**src/rtl/data_mem_store_buffer.sv**
```systemverilog
// Posted-write store buffer between the core load/store path and DataMem.
// Stores queue in a DEPTH-entry FIFO and retire to DataMem on idle memory cycles.
// Loads go straight to DataMem unless a pending store to the same word exists.
// Optional feature: define STORE_BUF_COALESCE_EN to merge stores to a word already pending.
module data_mem_store_buffer #(
  parameter int DEPTH = 4,
  parameter int AW    = 32,
  parameter int DW    = 32
) (
  input  logic          i_clk,
  input  logic          i_rst_n,
  input  logic          i_cpu_read,
  input  logic          i_cpu_write,
  input  logic [AW-1:0] i_cpu_address,
  input  logic [DW-1:0] i_cpu_write_data,
  output logic [DW-1:0] o_cpu_read_data,
  output logic          o_stall,
  output logic          o_mem_read,
  output logic          o_mem_write,
  output logic [AW-1:0] o_mem_address,
  output logic [DW-1:0] o_mem_write_data,
  input  logic [DW-1:0] i_mem_read_data,
  output logic          o_empty
);

  localparam int PW = $clog2(DEPTH);
  localparam logic [PW:0] FULL_CNT = (PW+1)'(DEPTH);

  logic [AW-3:0] r_addr [DEPTH];
  logic [DW-1:0] r_data [DEPTH];
  logic [PW-1:0] r_head;
  logic [PW-1:0] r_tail;
  logic [PW:0]   r_count;

  logic [AW-3:0] w_cpu_word;
  logic [DEPTH-1:0] w_match;
  logic          w_hit;
  logic [PW-1:0] w_hit_idx;
  logic [DW-1:0] w_hit_data;
  logic          w_full;
  logic          w_store;
  logic          w_coal;
  logic          w_stall;
  logic          w_enq;
  logic          w_drain;

  assign w_cpu_word = i_cpu_address[AW-1:2];
  assign w_full     = (r_count == FULL_CNT);

  // Per physical slot: valid when its age (distance from head) is below count, then address compare
  generate
    for (genvar gi = 0; gi < DEPTH; gi++) begin : g_slot
      logic [PW-1:0] w_age;
      assign w_age = PW'(gi) - r_head;
      assign w_match[gi] = ({1'b0, w_age} < r_count) && (r_addr[gi] == w_cpu_word);
    end
  endgenerate

  // Walk slots oldest to youngest so the youngest matching entry wins
  always_comb begin
    w_hit      = 1'b0;
    w_hit_idx  = '0;
    w_hit_data = '0;
    for (int i = 0; i < DEPTH; i++) begin
      if (w_match[r_head + PW'(i)]) begin
        w_hit      = 1'b1;
        w_hit_idx  = r_head + PW'(i);
        w_hit_data = r_data[r_head + PW'(i)];
      end
    end
  end

`ifdef STORE_BUF_COALESCE_EN
  assign w_coal = i_cpu_write && w_hit;
`else
  assign w_coal = 1'b0;
`endif

  // Cycle classification: a full store stalls and lets the head drain so the retry can succeed
  assign w_store = i_cpu_write && !i_cpu_read;
  assign w_stall = w_store && w_full && !w_coal;
  assign w_enq   = w_store && !w_full && !w_coal;
  assign w_drain = !i_cpu_read && (r_count != '0) && (!i_cpu_write || w_stall);

  assign o_stall          = w_stall;
  assign o_empty          = (r_count == '0);
  assign o_mem_read       = i_cpu_read;
  assign o_mem_write      = w_drain;
  assign o_mem_address    = i_cpu_read ? i_cpu_address :
                            (w_drain ? {r_addr[r_head], 2'b00} : '0);
  assign o_mem_write_data = w_drain ? r_data[r_head] : '0;
  assign o_cpu_read_data  = i_cpu_read ? (w_hit ? w_hit_data : i_mem_read_data) : '0;

  // Pointer and occupancy bookkeeping; enqueue and drain are mutually exclusive
  always_ff @(posedge i_clk or negedge i_rst_n) begin
    if (!i_rst_n) begin
      r_head  <= '0;
      r_tail  <= '0;
      r_count <= '0;
    end else if (w_enq) begin
      r_tail  <= r_tail + 1'b1;
      r_count <= r_count + 1'b1;
    end else if (w_drain) begin
      r_head  <= r_head + 1'b1;
      r_count <= r_count - 1'b1;
    end
  end

  // Entry storage: contents are meaningless outside the valid window, so no reset
  always_ff @(posedge i_clk) begin
    if (w_enq) begin
      r_addr[r_tail] <= w_cpu_word;
      r_data[r_tail] <= i_cpu_write_data;
    end else if (w_coal) begin
      r_data[w_hit_idx] <= i_cpu_write_data;
    end
  end

endmodule
```
**config.mk**
```make
export PLATFORM = asap7
export DESIGN_NAME = data_mem_store_buffer
export DESIGN_NICKNAME = d
export VERILOG_FILES = /design/src/rtl/data_mem_store_buffer.sv
export SDC_FILE = /design/constraint.sdc
export NUM_CORES = 1
export LEC_CHECK = 0
export ABC_AREA = 1
export BUFFER_PORTS_ARGS = -buffer_cell BUFx4_ASAP7_75t_R
export CELL_PAD_IN_SITES_DETAIL_PLACEMENT = 0
export CELL_PAD_IN_SITES_GLOBAL_PLACEMENT = 2
export CORE_MARGIN = 0.5
export CORE_UTILIZATION = 39
export CORNER = TC
export DETAILED_ROUTE_END_ITERATION = 12
export PLACE_DENSITY = 0.85
export SYNTH_ARGS = -nofsm -noshare
export SYNTH_HDL_FRONTEND = slang
export SYNTH_SLANG_ARGS = --single-unit
export TNS_END_PERCENT = 10
```
**constraint.sdc**
```tcl
# times in ps, capacitances in fF
create_clock -name i_clk -period 700 [get_ports i_clk]
set_input_delay 140 -clock i_clk [delete_from_list [all_inputs] [get_ports i_clk]]
set_output_delay 140 -clock i_clk [all_outputs]
set_load 2 [all_outputs]
```
**Word level (Yosys, flattened, before mapping)**

Memory sizes are Yosys's and may differ from the RTL's.
Index checks and enable logic that the tools add are counted.

- Logic and storage cells: 71
- Bits of input ports: 100
- Output and inout bits: 100
- Memories: 2
- RAM bits: 248
- Register bits: 7

Memories:

| name | words | width | read ports | clocked after memory_dff | wr ports | line | source |
|---|---|---|---|---|---|---|---|
| r_data | 4 | 32 | 4 | 0 | 1 | 30 | `logic [DW-1:0] r_data [DEPTH];` |
| r_addr | 4 | 30 | 5 | 0 | 1 | 29 | `logic [AW-3:0] r_addr [DEPTH];` |

- Reductions and logical operators: 17
- Multiplexer cells: 25
- Bitwise gates (word level): 1
- $add $sub $neg: 10
- Equal/unequal tests: 5
- Order comparisons: 8

Operators by type and width:

| kind | count |
|---|---|
| $mux 32 | 9 |
| $eq 30x30->1 | 4 |
| $lt 2x3->1 | 4 |
| $lt 2x3->1 const B | 4 |
| $mux 1 | 10 |
| $logic_and 1x1->1 | 9 |
| $bmux 1 s2 | 4 |
| $mux 3 | 2 |
| $add 2x1->2 const B | 2 |
| $add 2x2->2 const B | 2 |
| $sub 1x2->2 const A | 2 |
| $sub 2x2->2 const A | 2 |
| $add 3x1->3 const B | 1 |
| $eq 3x3->1 const B | 1 |
| $logic_not 1->1 | 3 |
| $logic_not 3->1 | 1 |
| $reduce_bool 3->1 | 1 |
| $sub 3x1->3 const B | 1 |
| $reduce_and 2->1 | 1 |
| $reduce_bool 2->1 | 1 |
| $logic_or 1x1->1 | 1 |
| $not 1->1 | 1 |

**Depth between registers and ports, before layout**

Gate-level depths: netlist of the first run.

- Word-level depth: 11
- Mapped depth: 18
- Mapped depth without buffers: 16

**Least setup slack after synthesis of the first run**

No wires, ideal clock.

- Path kind: in2out
- From: input i_cpu_address[30]
- To: output o_cpu_read_data[10]
- Required time: 560.0 ps
- Path slack: 108.2 ps
- Buffers on the path: 3
- Data arrival time: 451.8 ps
- Cell stages on the path: 14
- Cell sequence: BUFx3 > BUFx4f > XOR2x1 > AND3x1 > NAND2x1 > NOR2x1 > AOI21x1 > OAI21x1 > NAND2x2 > BUFx12f > NAND2x2 > NOR2x1 > OAI21x1 > AOI21x1

- Longest elaborated chain between the ends: 10

RTL lines:

| what | line | source |
|---|---|---|
| start, declared | 14 | `input logic [AW-1:0] i_cpu_address,` |
| $eq 30x30->1 | 55 | `assign w_match[gi] = ({1'b0, w_age} < r_count) && (r_addr[gi] == w_cpu_word);` |
| $logic_and 1x1->1 | 55 |  |
| $bmux 1 s2 | 65 | `if (w_match[r_head + PW'(i)]) begin` |
| $mux 1 (not written as such) | 65 |  |
| $mux 32 / $mux 1 (equally long branches) (4 in a row) | 65 |  |
| $mux 32 * (2 in a row) | 92 | `assign o_cpu_read_data = i_cpu_read ? (w_hit ? w_hit_data : i_mem_read_data) : '0;` |
| end, declared | 16 | `output logic [DW-1:0] o_cpu_read_data,` |

Every way passes the cells marked *; elsewhere a longest branch is shown, timed or not. The select of a mux whose other input is x is not followed.

**Worst setup path in the final report of the first run**

- From: register r_head[0]
- To: output o_cpu_read_data[26]

- Longest elaborated chain between the ends: 11

RTL lines:

| what | line | source |
|---|---|---|
| start, declared | 31 | `logic [PW-1:0] r_head;` |
| start signal, assigned | 104 | `r_head <= r_head + 1'b1;` |
| $sub 1x2->2 / $sub 2x2->2 (equally long branches) | 54 | `assign w_age = PW'(gi) - r_head;` |
| $lt 2x3->1 | 55 |  |
| $logic_and 1x1->1 | 55 |  |
| $bmux 1 s2 | 65 |  |
| $mux 1 (not written as such) | 65 |  |
| $mux 32 / $mux 1 (equally long branches) (4 in a row) | 65 |  |
| $mux 32 * (2 in a row) | 92 |  |

Marked as above.

==> impl_metrics.tcl, run 1 <==
set metrics [dict create \
    power_density_nw_per_um2 12930 \
    final_nets 2793 \
    crit_path_end_kind "output pin" \
    fmax_mhz 1466 \
    post-synth-top-area-fraction_pct 23.51 \
    dp_hpwl_microns 5807 \
    dp_slack_ps 29.95 \
    avgRoutedWirePerCell_microns 2.709 \
    die_area_sq_um 845.7 \
    synth_async_sr_flop_share_pct 2.745 \
    critPathLaunch "r_head[0]" \
    slew_violations 0 \
    grt_overflow 0 \
    startpoint_type "flop" \
    clk_pin_slew_ps 16 \
    firstDrtPassIters 5 \
    cts_root_buffer "BUFx8" \
    drive_gt1_share_pct 30.11 \
    setup_slack_ps 17.67 \
    diodes 0 \
    yosysWarnings 1 \
    vias_per_cell 7.554 \
    grt_pass1_wl_microns 11870 \
    critPathArrivalTime_ps 542 \
    setup-tns-final_ps 0 \
    top_layer "M5" \
    grt_pass1_vias 19913 \
    synth.avg_cell_area_sq_um 0.1164 \
    crit_type "reg2out" \
    setup_viol 0 \
    synth.yosys.seq_area_share_pct 24.38 \
    crit_fanout 71 \
    fin_cells 2961 \
    place_inst 2923 \
    fin_skew_ps 7.915 \
    synth_area_leader_cell "DFFHQNx1" \
    required_ps 560 \
    cts_tree "built" \
    wl_m2_microns 3333 \
    via_count 22366 \
    die_y_microns 29.08 \
    wl_m4_microns 574 \
    outcome "finished clean" \
    cts-htree-levels 1 \
    rr_startpoint "r_count[2]" \
    fin_crit_ps 682.3 \
    synth.distinct_cells 44 \
    die_w_microns 29.08 \
    ios 200 \
    power_w 0.004257 \
    grt_max_degree 168 \
    hold_viol 0 \
    syn_to_final_growth_pct 7.059 \
    grt_usage_pct 11.11 \
    numPortBuffers 199 \
    gp_congestion 0.6052 \
    cap_violations 0 \
    ys.flop_type "DFFHQNx1" \
    cts_max_path_buffers 3 \
    slew-limit-headroom_pct 10.79 \
    initial_core_util_pct 39.46 \
    synth_area_leaders "DFFHQNx1 24%, NOR2x1 14%, AO21x1 12%" \
    core.rowCount 103 \
    drtIter0Drc 370 \
    insertion_delay_ps 87 \
    leakage_nw 274.7 \
    grt_setup_unrepaired "no" \
    drcViolationCount 0 \
    cts.hold.buffers_added 0 \
    cts_buffers 17 \
    ant_nets 0 \
    dr_wl_m3_microns 3886 \
    core_area_sq_um 779.4 \
    vdd_drop_max_v 0.005283 \
    drt_wl_total_microns 8020 \
    min_path_type "in2async" \
    syn_inst 2642 \
    period_share_pct 97.48 \
    clock_sinks 255 \
    synth-seq-cells 255 \
    syn_area_sq_um 307.5 \
    tightest_slew_ps 285.5 \
]
-- cells in the mapped netlist (all sizes together) (57+ instances only) --
master	instances
AO21	422
NAND2	221
XOR2	75
BUF	236
DFFHQN	248
OA21	150
AND3	57
NOR2	500
INV	102
AND2	206
AOI21	110
OAI21	136
-- worst max-delay path: stages, from the launching register on --
cell and delay, ps:
DFFASRHQNx1 59, BUFx6f 26, BUFx4 63, NOR3x2 54, OAI21x1 38, BUFx6f 35
AOI21x1 18, NOR2x1 15, NOR2x1 13, OAI21x1 15, AOI21x1 11, BUFx4 31
-- through the flow --
step                hold slack (ps)  utilization [%]  cell area (sq um)
floorplan                     65.85                -              307.8
global placement              67.29            41.19              321.0
detailed placement            67.23            41.19              321.0
CTS                           46.55            42.08              328.0
global route                  45.29            42.24              329.2
finish                        51.26            42.24              329.2
-- per-layer routing --
layer  up-vias  global-route usage [%]
M5           0                   2.206
M4         136                   1.759
M3        1109                   22.57
M2       12387                   27.32
M1        8734                       -
M7           -                       0
M6           0                       0
-- placed cells by master, fill, tap and decap left out, types with 10 or more instances in the layout --
cell	netlist	routed
AND3x1	55	55
BUFx16f	1	14
AO32x1	30	30
NAND2x2	31	32
NAND3x1	28	28
AOI21x1	110	110
AND2x2	206	206
XNOR2x1	12	12
DFFHQNx1	248	248
OAI21x1	136	136
OA21x2	150	150
INVx1	96	93
XOR2x2	65	65
NAND2x1	190	189
BUFx4	1	200
XNOR2x2	42	42
NOR2x1	494	494
XOR2x1	10	10
BUFx3	15	32
OAI22x1	14	14
AO21x1	421	420
NOR3x1	17	16
BUFx6f	28	24
-- worst paths after layout --
path                       cells after the start                  end  slack (ps)
max                                           11  o_cpu_read_data[26]          18
min                                            1            r_head[0]          51
max reg2reg                                    9        r_addr[3][21]         200
min reg2reg                                    2        r_data[3][14]          68
max in group asynchronous                      1            r_tail[1]         628
min in group i_clk                             2        r_data[3][14]          68
-- power by group --
group	total, W	internal, W	switching [W]
clock	0.000354	0.000194	0.000161
sequential	0.00109	0.000832	0.000260
combinational	0.00281	0.00136	0.00146
-- logic make-up (layout without fill, tap and decap cells) --
logic type	Yosys count	after routing	synth area share, %
buffers and inverters	338	393	8.477
other	1	7	0.01422
AND/OR/NAND/NOR	1043	1043	31.51
AO/OA/AOI/OAI	876	876	28.79
flip-flops	255	255	24.38
XOR/XNOR	129	129	6.832
-- registers in the layout (all words and copies together), names as in the netlist --
name     flops
r_data     128
r_addr     120
r_count      3
r_head       2
r_tail       2
-- repair_timing --
item | in CTS | in global routing
setup buffers | 2 | 6
gates cloned | 0 | 0
resized for setup | 1 | 3
endpoints found under the setup margin | 32 | 32
-- cell type report --
class                           instances  area [sq um]
Clock buffer                           26         6.474
Fill cell                            4020         450.2
Timing Repair Buffer                  262         28.40
Multi-Input combinational cell       2048         206.7
Clock inverter                          3        0.2187
Tap cell                              258         7.523
Sequential cell                       255         74.97
Tie cell                                7        0.3062
Inverter                              102         4.695
No activity file was read; power rests on OpenSTA's default activity.
==> run 2: changes to the inputs <==
--- a/config.mk
+++ b/config.mk
@@ -13,6 +13,7 @@
 export CORE_UTILIZATION = 39
 export CORNER = TC
 export DETAILED_ROUTE_END_ITERATION = 12
+export GPL_TIMING_DRIVEN = 0
 export PLACE_DENSITY = 0.85
 export SYNTH_ARGS = -nofsm -noshare
 export SYNTH_HDL_FRONTEND = slang
==> impl_metrics.tcl, run 2 (synthesis gave the netlist of run 1 again) <==
set metrics [dict create \
    outcome "finished clean" \
    dp_slack_ps -10.70 \
    vdd_drop_max_v 0.003332 \
    avgRoutedWirePerCell_microns 3.080 \
    fin_skew_ps 8.783 \
    p_int_w 0.002436 \
    utilization_pct 43.95 \
    ios 200 \
    setup_slack_ps 11.27 \
    clkPwrFrac_pct 8.1 \
    final_nets 2964 \
    drt_wl_total_microns 9647 \
    grt_pass1_wl_microns 13760 \
    fin_crit_ps 688.7 \
    grt_usage_pct 13.34 \
    critPathArrivalTime_ps 549 \
    cts_root_buffer "BUFx8" \
    vias_per_cell 7.767 \
    combPwrFrac_pct 67.9 \
    die_w_microns 29.08 \
    sw_frac_of_total_pct 44.88 \
    startpoint_type "primary input" \
    drcViolationCount 0 \
    cts_max_path_buffers 3 \
    slew_violations 0 \
    core.rowCount 103 \
    period_share_pct 98.39 \
    insertion_delay_ps 87 \
    fmax_mhz 1452 \
    initial_core_util_pct 39.46 \
    cap_violations 0 \
    diodes 0 \
    top_regs "r_data: 128 flops, r_addr: 120 flops, r_count: 3 flops" \
    hold_viol 0 \
    pwr-share-seq_pct 24.0 \
    numPortBuffers 186 \
    cts-htree-levels 1 \
    gp_congestion 0.6296 \
    clk_pin_slew_ps 18 \
    required_ps 560 \
    p_switching_w 0.001983 \
    top_register "r_data" \
    crit_path_end_kind "output pin" \
    leakage_nw 290.5 \
    drtIter0Drc 327 \
    via_count 24327 \
    min_path_type "in2async" \
    largest_reg_flops 128 \
    ant_nets 0 \
    tightest_slew_ps 100.1 \
    core_area_sq_um 779.4 \
    die_y_microns 29.08 \
    mostFrequentLayoutCells "494 x NOR2x1, 421 x AO21x1, 248 x DFFHQNx1" \
    drive_gt1_share_pct 34.10 \
    cts_buffers 16 \
    syn_to_final_growth_pct 11.39 \
    slew-limit-headroom_pct 68.73 \
    grt_pass1_vias 21389 \
    grt_max_degree 25 \
    firstDrtPassIters 4 \
    dp_hpwl_microns 7847 \
    setup_viol 0 \
    clock_sinks 255 \
    power_density_nw_per_um2 12900 \
    grt_overflow 0 \
    die_area_sq_um 845.7 \
    crit_type "in2out" \
    final_common_cell "NOR2x1" \
    crit_fanout 10 \
    cts_tree "built" \
]
-- run 2: final cells by class --
| cell class | count | area [sq um] |
|---|---|---|
| Sequential cell | 255 | 74.97 |
| Timing Repair Buffer | 198 | 20.15 |
| Inverter | 102 | 4.666 |
| Clock buffer | 22 | 6.153 |
| Fill cell | 4121 | 436.8 |
| Clock inverter | 6 | 0.7873 |
| Multi-Input combinational cell | 2048 | 206.5 |
| Tie cell | 7 | 0.3062 |
| Buffer | 236 | 21.55 |
| Tap cell | 258 | 7.523 |
-- run 2: worst paths after layout --
check / from / endpoint / slack (ps) / cells after the start
setup / recovery: i_cpu_address[31] / o_cpu_read_data[11] / 11 / 17
hold / removal: i_rst_n / r_head[0] / 49 / 1
setup reg to reg: r_count[2] / r_data[3][11] / 285 / 10
hold reg to reg: r_data[3][16] / r_data[3][16] / 68 / 2
max in group asynchronous: i_rst_n / r_count[0] / 631 / 1
min in group i_clk: r_data[3][16] / r_data[3][16] / 68 / 2
-- run 2: power groups by stage --
| stage | logic [W] | registers, W | clock network [W] |
|---|---|---|---|
| floorplan | 0.00245 | 0.00104 | 0 |
| global placement | 0.00294 | 0.00107 | 0 |
| detailed placement | 0.00296 | 0.00107 | 0 |
| CTS | 0.00298 | 0.00106 | 0.000360 |
| global route | 0.00311 | 0.00107 | 0.000372 |
| finish | 0.00300 | 0.00106 | 0.000359 |
-- run 2: metal layers --
metal	GRT usage, %	vias to the layer above	wire [microns]
M6	0	0	6
M7	0	-	0
M4	1.998	173	765
M3	28.92	1488	4919
M1	-	9079	-
M2	31.41	13585	3764
M5	1.848	2	192
-- run 2: timing repair --
item / CTS / global route
hold buffers: 0 / 0
setup buffers: 5 / 7
pin swaps: 1 / 3
endpoints found under the setup margin: 31 / 32
gates resized for setup: 0 / 9
-- run 2: stage by stage --
stage / power [W] / hold slack, ps / TNS [ps] / area [sq um] / std cells
2_1_floorplan: 0.003488 / 65.85 / 0 / 307.8 / 2648
3_3_place_gp: 0.004014 / 67.30 / -68.36 / 334.3 / 3092
3_5_place_dp: 0.004036 / 67.25 / -131.6 / 334.3 / 3092
4_1_cts: 0.004400 / 44.87 / 0 / 341.7 / 3125
5_1_grt: 0.004557 / 44.81 / -8.871 / 342.6 / 3132
6_report: 0.004420 / 48.90 / 0 / 342.6 / 3132
-- run 2: worst max-delay path, cell delays in order --
cell and delay [ps]:
BUFx4 25, BUFx4f 27, XNOR2x2 34, INVx1 16
NAND3x1 22, NOR2x1 16, NAND2x1 26, NOR2x1 21
NAND2x1 22, AO21x1 24, AND2x2 21, BUFx6f 21
BUFx3 36, NOR2x1 23, AOI21x1 19, AOI21x1 12
BUFx4 31
==> run 3: changes to the inputs <==
--- a/config.mk
+++ b/config.mk
@@ -7,7 +7,7 @@
 export LEC_CHECK = 0
 export ABC_AREA = 1
 export BUFFER_PORTS_ARGS = -buffer_cell BUFx4_ASAP7_75t_R
-export CELL_PAD_IN_SITES_DETAIL_PLACEMENT = 0
+export CELL_PAD_IN_SITES_DETAIL_PLACEMENT = 1
 export CELL_PAD_IN_SITES_GLOBAL_PLACEMENT = 2
 export CORE_MARGIN = 0.5
 export CORE_UTILIZATION = 39
==> impl_metrics.tcl, run 3 (synthesis gave the netlist of run 1 again) <==
set metrics [dict create \
    drive_gt1_share_pct 34.06 \
    place_inst 3092 \
    vdd_drop_max_v 0.003861 \
    startpoint_type "primary input" \
    utilization_pct 43.98 \
    dr_wl_m3_microns 5162 \
    die_area_sq_um 845.7 \
    clk_pin_slew_ps 20 \
    grt_setup_unrepaired "yes" \
    ios 200 \
    grt_usage_pct 13.84 \
    grt_overflow 0 \
    crit_path_end_kind "output pin" \
    syn_to_final_growth_pct 11.46 \
    holdWs_ps 46.49 \
    numPortBuffers 186 \
    cts_root_buffer "BUFx8" \
    outcome "finished clean" \
    cts-htree-levels 1 \
    crit_type "in2out" \
    top_regs "r_data: 128 flops, r_addr: 120 flops, r_count: 3 flops" \
    hold_viol 0 \
    fmax_mhz 1442 \
    drtIter0Drc 417 \
    wl_m2_microns 3826 \
    grt_pass1_vias 22511 \
    drcViolationCount 0 \
    cts_max_path_buffers 3 \
    required_ps 560 \
    crit_fanout 10 \
    power_density_nw_per_um2 12960 \
    dp_hpwl_microns 8175 \
    avgRoutedWirePerCell_microns 3.200 \
    rr_startpoint "r_count[2]" \
    fin_skew_ps 5.872 \
    final_nets 2964 \
    via_count 24737 \
    die_w_microns 29.08 \
    largest_reg_flops 128 \
    fin_crit_ps 693.6 \
    setup_slack_ps 6.406 \
    dp_slack_ps -13.94 \
    leakage_nw 290.4 \
    critPathLaunch "i_cpu_address[29]" \
    insertion_delay_ps 86 \
    firstDrtPassIters 4 \
    final_common_cell "NOR2x1" \
    core.rowCount 103 \
    min_path_type "in2async" \
    die_y_microns 29.08 \
    fin_cells 3132 \
    clock_sinks 255 \
    drt_wl_total_microns 10020 \
    gp_congestion 0.6296 \
    wl_m4_microns 771 \
    cts_buffers 16 \
    initial_core_util_pct 39.46 \
    grt_pass1_wl_microns 14290 \
    top_register "r_data" \
    vias_per_cell 7.898 \
    mostFrequentLayoutCells "494 x NOR2x1, 421 x AO21x1, 248 x DFFHQNx1" \
    cts_tree "built" \
    cap_violations 0 \
    grt_max_degree 26 \
    critPathArrivalTime_ps 554 \
    core_area_sq_um 779.4 \
    tightest_slew_ps 100.8 \
    slew-limit-headroom_pct 68.50 \
    cts.hold.buffers_added 0 \
    setup_viol 0 \
    diodes 0 \
    period_share_pct 99.08 \
    ant_nets 0 \
    slew_violations 0 \
]
-- run 3: cell types whose count changed in the layout (fill, tap and decap cells not counted), sizes merged --
cell,before,now
CKINVDC,1,2
BUF,456,458
INV,107,104
-- run 3: per-layer routing --
| metal | GRT usage (%) | part of all wire [%] |
|---|---|---|
| M3 | 30.52 | 52 |
| M4 | 1.786 | 7.7 |
| M6 | 0 | 0 |
| M7 | 0 | 0 |
| M5 | 2.333 | 2.6 |
| M2 | 31.85 | 38 |
-- run 3: layout make-up --
cell class	instances	area, sq um
clock inverters	4	0.8748
repair buffers	198	20.09
inverters	102	4.651
fillers	5183	436.6
well taps	258	7.523
tie cells	7	0.3062
multi-input cells	2048	206.5
flip-flops and latches	255	74.97
clock buffers	24	6.342
plain buffers	236	21.58
-- run 3: timing repair --
item                                    CTS  global route
resized for setup                         1             8
setup buffers                             4             8
endpoints found under the setup margin   31            32
pin swaps                                 1             3
-- run 3: worst paths after layout --
kind                                  endpoint  slack, ps  cells past startpoint
max                        o_cpu_read_data[24]          6                     17
min                                  r_head[1]         46                      1
max reg2reg                      r_data[3][14]        276                     10
min reg2reg                       r_data[3][7]         68                      2
max in group asynchronous            r_tail[1]        631                      1
min in group i_clk                r_data[3][7]         68                      2
-- run 3: critical path: stages --
cell and delay, ps:
BUFx4 27, BUFx6f 25, XOR2x1 34, NAND2x1 24, INVx1 13, NAND2x1 17, NOR2x1 17, NAND3x1 32
NOR3x1 23, OAI21x1 41, BUFx3 46, AOI21x1 16, NOR2x1 16, NOR2x1 13, OAI21x1 16, AOI21x1 11
BUFx4 31
-- run 3: metrics by stage --
| stage | total power (W) | TNS (ps) | cell area, sq um |
|---|---|---|---|
| after global placement | 0.004014 | -68.36 | 334.3 |
| after global routing | 0.004579 | -32.16 | 342.8 |
| final | 0.004443 | 0 | 342.8 |
| after detailed placement | 0.004057 | -212.8 | 334.3 |
| after floorplan | 0.003488 | 0 | 307.8 |
| after CTS | 0.004425 | 0 | 341.9 |
-- run 3: power breakdown --
group / switching (W) / total (W) / internal [W]
Sequential: 0.000232 / 0.00106 / 0.000830
Clock: 0.000171 / 0.000365 / 0.000194
Combinational: 0.00160 / 0.00302 / 0.00141
Total: 0.00200 / 0.00444 / 0.00244
